===== src/rtl/axis_adder_pkg.sv =====
// Shared helpers for the AXI-Stream multi-operand adder: the result width is
// derived here so the block and anything that instantiates it agree on it.
package axis_adder_pkg;

  function automatic int clog2(input int value);
    int result;
    int remaining;
    result    = 0;
    remaining = value - 1;
    while (remaining > 0) begin
      result++;
      remaining = remaining >> 1;
    end
    return result;
  endfunction

  // Widened so the sum of NUM_OPERANDS full-scale operands can never overflow
  function automatic int out_width(input int width, input int num_operands);
    return width + clog2(num_operands);
  endfunction

endpackage


===== src/rtl/adder_tree_comb.sv =====
// Purely combinational extend-and-sum of NUM_OPERANDS packed operands,
// zero- or sign-extended to the full result width before adding.
module adder_tree_comb
  import axis_adder_pkg::*;
#(
  parameter int WIDTH        = 4,
  parameter int NUM_OPERANDS = 2,
  parameter int SIGNED       = 0
) (
  input  logic [NUM_OPERANDS*WIDTH-1:0]              operands,
  output logic [out_width(WIDTH, NUM_OPERANDS)-1:0]  sum
);

  localparam int OUT_WIDTH = out_width(WIDTH, NUM_OPERANDS);

  logic [OUT_WIDTH-1:0] extended [NUM_OPERANDS];

  // Extension happens before the add, so the sum is exact in OUT_WIDTH bits
  for (genvar k = 0; k < NUM_OPERANDS; k++) begin : g_extend
    logic [WIDTH-1:0] operand;
    logic             fill_bit;
    assign operand     = operands[k*WIDTH +: WIDTH];
    assign fill_bit    = (SIGNED != 0) & operand[WIDTH-1];
    assign extended[k] = {{(OUT_WIDTH-WIDTH){fill_bit}}, operand};
  end

  always_comb begin
    sum = '0;
    for (int k = 0; k < NUM_OPERANDS; k++) begin
      sum = sum + extended[k];
    end
  end

endmodule


===== src/rtl/axis_adder_tree.sv =====
// Two-stage pipelined multi-operand adder with AXI-Stream slave/master ports.
// s_axis_tready is combinational from m_axis_tready so the pipe never bubbles.
module axis_adder_tree
  import axis_adder_pkg::*;
#(
  parameter int WIDTH        = 4,
  parameter int NUM_OPERANDS = 2,
  parameter int SIGNED       = 0
) (
  input  logic                                      clk,
  input  logic                                      reset,
  input  logic [NUM_OPERANDS*WIDTH-1:0]             s_axis_tdata,
  input  logic                                      s_axis_tvalid,
  input  logic                                      s_axis_tlast,
  output logic                                      s_axis_tready,
  output logic [out_width(WIDTH, NUM_OPERANDS)-1:0] m_axis_tdata,
  output logic                                      m_axis_tvalid,
  output logic                                      m_axis_tlast,
  input  logic                                      m_axis_tready
);

  localparam int OUT_WIDTH = out_width(WIDTH, NUM_OPERANDS);

  logic [NUM_OPERANDS*WIDTH-1:0] data1;
  logic                          last1;
  logic                          v1;
  logic [OUT_WIDTH-1:0]          data2;
  logic                          last2;
  logic                          v2;
  logic [OUT_WIDTH-1:0]          sum1;
  logic                          adv1;
  logic                          adv2;
  logic                          accept;

  adder_tree_comb #(
    .WIDTH        (WIDTH),
    .NUM_OPERANDS (NUM_OPERANDS),
    .SIGNED       (SIGNED)
  ) u_sum (
    .operands (data1),
    .sum      (sum1)
  );

  // A stage may advance when it is empty or the stage after it is moving
  assign adv2          = !v2 | m_axis_tready;
  assign adv1          = !v1 | adv2;
  assign s_axis_tready = adv1 & !reset;
  assign accept        = s_axis_tvalid & s_axis_tready;

  always_ff @(posedge clk) begin
    if (reset) begin
      data1 <= '0;
      last1 <= 1'b0;
      v1    <= 1'b0;
      data2 <= '0;
      last2 <= 1'b0;
      v2    <= 1'b0;
    end else begin
      if (accept) begin
        data1 <= s_axis_tdata;
        last1 <= s_axis_tlast;
        v1    <= 1'b1;
      end else if (adv2) begin
        v1    <= 1'b0;
      end
      if (adv2) begin
        data2 <= sum1;
        last2 <= last1;
        v2    <= v1;
      end
    end
  end

  assign m_axis_tdata  = data2;
  assign m_axis_tlast  = last2;
  assign m_axis_tvalid = v2;

endmodule


===== config.mk =====
export PLATFORM = asap7
export DESIGN_NAME = axis_adder_tree
export DESIGN_NICKNAME = d
export VERILOG_FILES = /design/src/rtl/axis_adder_pkg.sv /design/src/rtl/adder_tree_comb.sv /design/src/rtl/axis_adder_tree.sv
export SDC_FILE = /design/constraint.sdc
export NUM_CORES = 1
export LEC_CHECK = 0
export BUFFER_PORTS_ARGS = -buffer_cell BUFx4_ASAP7_75t_R
export CAP_MARGIN = 5
export CORE_MARGIN = 2
export CORE_UTILIZATION = 53
export CORNER = TC
export DETAILED_ROUTE_END_ITERATION = 8
export PLACE_DENSITY = 0.79
export SLEW_MARGIN = 20
export SYNTH_ARGS = -nofsm -noshare
export SYNTH_HDL_FRONTEND = slang
export SYNTH_HIERARCHICAL = 1
export SYNTH_MINIMUM_KEEP_SIZE = 0
export SYNTH_SLANG_ARGS = --single-unit

===== constraint.sdc =====
# times in ps, capacitances in fF
create_clock -name clk -period 250 [get_ports clk]
set_input_delay 62.5 -clock clk [delete_from_list [all_inputs] [get_ports clk]]
set_output_delay 62.5 -clock clk [all_outputs]
set_load 5 [all_outputs]

# == After elaboration in Yosys (flattened, before gate mapping) ==
# Cells that the tools add are included.
# op_classes
add_sub_neg,1
muxes,2
n_bitwise,4
n_reduce_logical,4
# op_table
operator,n
adder 4 x 4 -> 5 bit,1
logical NOT 1 bit,3
bitwise AND 1 bit,2
2-to-1 mux 1 bit,2
OR 1 bit,2
nonzero test 2 bit,1
# totals
register_bits,17
input_bits,13
out_inout_bits,8
wordCells,17

# == Logic depth before layout (Yosys ltp) ==
# Gate-level depths: netlist of run 1.
# depth
word_depth,6
depth_mapped,8

# == By module ==
# Netlist of run 1, hierarchy kept.
# by_module_without_submodules
module,n_inst,cells_per_inst,area_per_inst_um2,seq_area_each_um2
axis_adder_tree,1,77,10.658,4.957
adder_tree_comb,1,16,2.143,0.000

# == Worst setup path before layout of run 1 ==
# Ideal clock, no wire load.
# synth_timing
path_kind,register -> register
startpoint,reg data1[0]
endpoint,"reg data2[2], in the netlist m_axis_tdata[2]"
t_arrival_ps,218.4
required_time_ps,233.2
path_slack_ps,14.7
stages_incl_launch_ff,9
n_path_buf,0
synth_period_minus_slack_ps,235.3
path_cell_list,DFFHQNx1 > INVx1 > AND2x2 > FAx1 > INVx1 > XNOR2x2 > OA21x2 > AO21x1 > AND2x2
# synth_between
elab_chain_cells,1
# synth_rtl
element,line,source
"start, declared",axis_adder_tree.sv:24,logic [NUM_OPERANDS*WIDTH-1:0] data1;
"start signal, assigned",axis_adder_tree.sv:60,data1 <= s_axis_tdata;
adder 4 x 4 -> 5 bit,adder_tree_comb.sv:30,sum = sum + extended[k];
net sum1[2],axis_adder_tree.sv:30,logic [OUT_WIDTH-1:0] sum1;
"end signal, assigned",axis_adder_tree.sv:67,data2 <= sum1;
"end, declared",axis_adder_tree.sv:27,logic [OUT_WIDTH-1:0] data2;
# The timed path passes the listed nets, and every way through them passes these cells.
# A chain may end at the register's enable or synchronous reset.

# == Worst setup path after layout of run 1 ==
# layout_timing
startpoint,"reg v2, in the netlist m_axis_tvalid"
endpoint,out s_axis_tready
# layout_between
elab_chain_cells,4
# layout_rtl
element,line,source
"start, declared",axis_adder_tree.sv:29,logic v2;
"start signal, assigned",axis_adder_tree.sv:69,v2 <= v1;
logical NOT 1 bit,axis_adder_tree.sv:45,assign adv2 = !v2 | m_axis_tready;
OR 1 bit,axis_adder_tree.sv:45,
OR 1 bit,axis_adder_tree.sv:46,assign adv1 = !v1 | adv2;
bitwise AND 1 bit,axis_adder_tree.sv:47,assign s_axis_tready = adv1 & !reset;
"end, declared",axis_adder_tree.sv:15,"output logic s_axis_tready,"
# Every way passes these cells.

==> results.toml, run 1 <==
[status]
status = "complete, no violations"

[global_route]
gr-total-overflow = 0
grt_max_degree = 13
grt_pass1_vias = 792
grtUsageTotal_pct = 3.30
grt_pass1_wl_um = 335

[synthesis]
ys_types = 23
synthCells = 93
seq_area_frac_synth_pct = 38.7
synthAdderAreaFrac_pct = 2.62
synth-simple-area-share_pct = 9.11
synth_xor_area_share_pct = 6.38
synth-compound-area-share_pct = 32.2
avgSynthCellArea_sq_um = 0.138
async_reset_ff_share_pct = 0
syn-num-nets = 107
synth_comb_area_leader = "compound AO/OA/AOI/OAI gates"
ys_ff_latch = 17
ys_warn_count = 33
netlist_area_sq_um = 12.8
yosys_most_used_dff = "DFFHQNx1"

[power_and_ir_drop]
internal_power_mw = 0.126
p_clk_share_pct = 23.4
switching_share_pct = 27.1
p_leak_nw = 14.2
vdd.ir_drop.worst_mv = 4.65
p_sw_mw = 0.0470
powerDensity_mw_per_mm2 = 10700
p_comb_share_pct = 24.6
power.total_mw = 0.173
seq_power_share_pct = 52.0

[critical_path]
slowest_delay_ps = 59
setup.worst_path.start_class = "flip-flop"
cp_top_family = "simple AND/OR/NAND/NOR gates"
path_cells = "OR3x2 -> AND2x4 -> BUFx6f"
worst_path_max_delay_cell = "DFFHQNx1"
worstPathArrival_ps = 182
critPathLaunch = "m_axis_tvalid"
r2r_start = "data1[0]"
path_class = "flip-flop to primary output"
critPathBufInv = 1
required_ps = 188
worstPathMaxFanout = 2
setup.worst_path.end_class = "primary output"

[min_path]
hp-class = "input port to flip-flop"
hp-start = "s_axis_tdata[0]"

[routing]
ant_nets = 0
vias = 805
vias_per_cell = 5.30
wire_per_inst_um = 1.28
drc_errors = 0
drtIter0Drc = 8
drt_pre_antenna_iters = 2
drt-total-wl_um = 194

[final_layout]
nets = 133
fin_cells = 152
mostFrequentLayoutCell = "INVx1"
drive_above_1_share_pct = 50.8
final_cell_mix = "INVx1, BUFx4, DFFHQNx1, AOI211x1, AO21x2"
num-fill-cells = 122
area_growth_pct = 26.5
insertedDiodeCount = 0

[placement]
place_congestion = 0.482
detailedPlacementHpwl_um = 168
placed_cells = 147
dp_slack_ps = 13.5
port_buffers = 20

[timing]
min_period_ps = 245
timing.final.crit_share_pct = 97.8
hold_viol = 0
setup_slack_ps = 5.45
finClkSkew_ps = 3.90
fmax_ghz = 4.09
slew_viol_final = 0
rsz0062_at_grt = "yes"
relSlewSlack_pct = 70.8
setup_violations = 0
tightest_slew_ps = 93.4

[die]
io_pins = 21
start_util_pct = 57.4
coreArea_sq_um = 22.3
die_area_sq_um = 79.5
fp.dieW_um = 8.91
die_h_um = 8.91
rows = 17

[clock_network]
clkTransAtPathRegs_ps = 30
holdBufCountCts = 0
cts-buffers-inserted = 3
clk_latency_ps = 44
cts_tree = "done"
cts_buffer_depth = 2
htreeDepth = 1
cts_sinks = 17
cts-root-buf = "BUFx2"

[job]
max_cap_violations = 0
## final cells by class
type	count	area [sq um]	area share (%)
flip-flops and latches	17	4.96	30.6
multi-input cells	51	6.50	40.1
inverters	21	0.933	5.76
repair buffers	25	2.52	15.6
well taps	34	0.991	6.12
clock buffers	4	0.292	1.80
## synthesized netlist by cell type, types with 2 or more instances
cell type / count / area (sq um)
AND2x2: 4 / 0.350
AO21x1: 3 / 0.262
AO21x2: 9 / 0.919
AO31x2: 2 / 0.467
AOI211x1: 9 / 1.57
BUFx3: 2 / 0.175
BUFx6f: 2 / 0.292
DFFHQNx1: 17 / 4.96
INVx1: 20 / 0.875
NAND2x1: 5 / 0.437
OA211x2: 5 / 0.583
OA21x2: 2 / 0.204
XNOR2x2: 3 / 0.481
## power groups by stage
stage | registers, mW | logic, mW | clock network (mW)
final | 0.0901 | 0.0426 | 0.0405
after global routing | 0.0904 | 0.0444 | 0.0444
after CTS | 0.0901 | 0.0426 | 0.0414
after detailed placement | 0.0937 | 0.0419 | 0
after global placement | 0.0935 | 0.0416 | 0
after floorplan | 0.0932 | 0.0300 | 0
## metal layers
layer / track usage, % / share of wire (%) / wire length, um
M4: 2.22 / 12 / 23
M5: 1.83 / 6.7 / 13
M3: 6.14 / 44 / 86
M6: 0 / 0 / 0
M7: 0 / 0 / 0
M2: 6.07 / 37 / 72
## worst reg2reg max path, stage delays in order, from the launching register on
cell and delay, ps:
DFFHQNx1 60, INVx1 13, AND2x2 24, FAx1 20, INVx1 19, XNOR2x2 32, OA21x2 21, AO21x1 14
AND2x2 19
## worst paths after layout
check                           cells after the start  slack (ps)              end
worst max-delay path                                3           5    s_axis_tready
worst min-delay path                                2          45         data1[0]
worst max register to register                      8          20  m_axis_tdata[2]
worst min register to register                      2          68    m_axis_tvalid
## registers in the layout, summed over array words and instances, names as in the netlist
register / cells
m_axis_tlast: 1
m_axis_tvalid: 1
data1: 8
last1: 1
v1: 1
m_axis_tdata: 5
## what timing repair did
| action | in CTS | in global routing |
|---|---|---|
| resized for setup | 1 | 2 |
| setup buffers | 1 | 0 |
| endpoints found under the setup margin | 1 | 1 |
| hold endpoints to repair | 0 | 0 |
| cloned | 0 | 0 |
| pin swaps | 1 | 1 |
## cells by family after synthesis
family                   Yosys count
AO/OA/AOI/OAI                     31
buffers and inverters             25
flip-flops                        17
AND/OR/NAND/NOR                   13
XOR/XNOR                           5
adder cells (fa/ha/maj)            2
## stage by stage
| step | hold WS (ps) | util (%) | TNS, ps | instance area, sq um |
|---|---|---|---|---|
| finish | 45.2 | 72.6 | 0 | 16.2 |
| global route | 41.9 | 72.6 | -1.70 | 16.2 |
| global placement | 69.1 | 70.5 | 0 | 15.7 |
| CTS | 44.6 | 72.2 | 0 | 16.1 |
| detailed placement | 70.0 | 70.5 | 0 | 15.7 |
| floorplan | 67.8 | - | 0 | 12.8 |
No activity file was read; power rests on OpenSTA's default activity.
==> run 2: changes to the inputs <==
--- a/config.mk
+++ b/config.mk
@@ -8,10 +8,10 @@
 export BUFFER_PORTS_ARGS = -buffer_cell BUFx4_ASAP7_75t_R
 export CAP_MARGIN = 5
 export CORE_MARGIN = 2
-export CORE_UTILIZATION = 53
+export CORE_UTILIZATION = 58
 export CORNER = TC
 export DETAILED_ROUTE_END_ITERATION = 8
-export PLACE_DENSITY = 0.79
+export PLACE_DENSITY = 0.85
 export SLEW_MARGIN = 20
 export SYNTH_ARGS = -nofsm -noshare
 export SYNTH_HDL_FRONTEND = slang
==> constraint.sdc (replaced) <==
# times in ps, capacitances in fF
create_clock -name clk -period 310 [get_ports clk]
set_input_delay 77.5 -clock clk [delete_from_list [all_inputs] [get_ports clk]]
set_output_delay 77.5 -clock clk [all_outputs]
set_load 5 [all_outputs]
==> run 2 against run 1 <==
  * Clock skew is 0.55 ps lower
  * Power shrank 20%
  * Global-route usage up 0.098 points
  * Setup slack better by 23 ps
  * Routed wire length fell by 1.5%
  * Critical path type unchanged
  * Count of clock-buffer cells in the layout did not move
  * Die area down 4.8%
  * Sequential power decreased by 19%
  * Register-to-register slack improved by 41 ps
  * Via count shrank 3.7%
  * Core utilization grew 5.6 points
==> results.toml, run 2 (synthesis results as in run 1) <==
[min_path]
hp-class = "input port to flip-flop"
holdPathStages = 2

[timing]
slew_viol_final = 0
fmax_ghz = 3.55
setup_violations = 0
min_period_ps = 282
finClkSkew_ps = 3.35
hold_viol = 0
rsz0062_at_grt = "no"
timing.final.crit_share_pct = 91.0
tns_ps = 0
tightest_slew_ps = 94.5
relSlewSlack_pct = 70.5
timing.hold.ws_ps = 55.6

[final_layout]
num-fill-cells = 113
largest-register = "data1"
final_cell_mix = "INVx1, BUFx4, DFFHQNx1, AOI211x1, AO21x2"
largest_register_ffs = 8
nets = 129
fin_cells = 146
area_growth_pct = 22.6
insertedDiodeCount = 0
drive_above_1_share_pct = 49.1

[critical_path]
worst-path-stages = 3
path_class = "flip-flop to primary output"
setup.worst_path.end_class = "primary output"
setup.worst_path.start_class = "flip-flop"
worstPathMaxFanout = 4
path_cells = "OR3x2 -> AND2x2 -> BUFx4"
worstRegToRegCells = 8
cp_top_family = "flip-flops"
worstPathArrival_ps = 205
worst_path_max_delay_cell = "DFFHQNx1"
slowest_delay_ps = 68
critPathBufInv = 1
required_ps = 233

[clock_network]
cts_buffer_depth = 2
cts_sinks = 17
cts_resized = 0
htreeDepth = 1
clkTransAtPathRegs_ps = 30
cts-root-buf = "BUFx2"
holdBufCountCts = 0
postCtsSetupRepairBufs = 0
cts_tree = "done"
cts-buffers-inserted = 3
clk_latency_ps = 45

[die]
io_pins = 21
die_h_um = 8.70
die_area_sq_um = 75.6
coreArea_sq_um = 20.1
rows = 16
fp.dieW_um = 8.70
start_util_pct = 63.8

[placement]
place_congestion = 0.488
detailedPlacementHpwl_um = 168
port_buffers = 20
placed_cells = 142

[power_and_ir_drop]
powerDensity_mw_per_mm2 = 8830
vdd.ir_drop.worst_mv = 3.34
p_leak_nw = 13.5

[status]
status = "complete, no violations"

[routing]
drtIter0Drc = 15
wire_per_inst_um = 1.31
drt-total-wl_um = 191
vias = 775
drt_pre_antenna_iters = 3
ant_nets = 0
drc_errors = 0
vias_per_cell = 5.31

[global_route]
grtUsageTotal_pct = 3.40
grt_max_degree = 13
grt_pass1_wl_um = 334
grt_pass1_vias = 789
gr-total-overflow = 0

[job]
max_cap_violations = 0
run 2: worst reg2reg max path: stages (launching register included):
cell and delay (ps):
DFFHQNx1 60, INVx1 22, AND2x2 28, FAx1 21, INVx1 18, XNOR2x2 31, OA21x2 21, AO21x1 15
AND2x2 20
run 2: layout make-up:
class / count / area, sq um / area share, %
Sequential cell: 17 / 4.96 / 31.6
Clock buffer: 4 / 0.292 / 1.86
Inverter: 21 / 0.933 / 5.95
Multi-Input combinational cell: 51 / 6.44 / 41.1
Timing Repair Buffer: 21 / 2.13 / 13.6
Tap cell: 32 / 0.933 / 5.95
run 2: per-layer routing:
| metal | track usage [%] | up-vias | wire length (um) |
|---|---|---|---|
| M6 | 0 | 0 | 0 |
| M2 | 6.58 | 385 | 72 |
| M5 | 1.56 | 0 | 10 |
| M3 | 6.39 | 36 | 88 |
| M4 | 2.13 | 13 | 20 |
| M1 | - | 341 | - |
| M7 | 0 | - | 0 |
run 2: worst paths after layout:
check	startpoint	to	slack, ps
setup reg to reg	data1[4]	m_axis_tdata[2]	62
hold / removal	reset	v1	56
hold reg to reg	v1	m_axis_tvalid	69
setup / recovery	m_axis_tvalid	s_axis_tready	28
run 2: power breakdown:
group          switching [mW]  total [mW]  internal (mW)
sequential            0.00287      0.0728         0.0699
clock                  0.0201      0.0333         0.0132
combinational          0.0152      0.0325         0.0173
total                  0.0382       0.139          0.100
run 2: per-stage QoR:
| stage | worst slack (ps) | util [%] | instance area (sq um) | total power, mW |
|---|---|---|---|---|
| detailed placement | 43.8 | 76.7 | 15.4 | 0.108 |
| CTS | 27.6 | 78.2 | 15.7 | 0.139 |
| finish | 28.0 | 78.2 | 15.7 | 0.139 |
| global route | 21.5 | 78.2 | 15.7 | 0.143 |
| global placement | 43.4 | 76.7 | 15.4 | 0.108 |
| floorplan | 63.0 | - | 12.8 | 0.0993 |
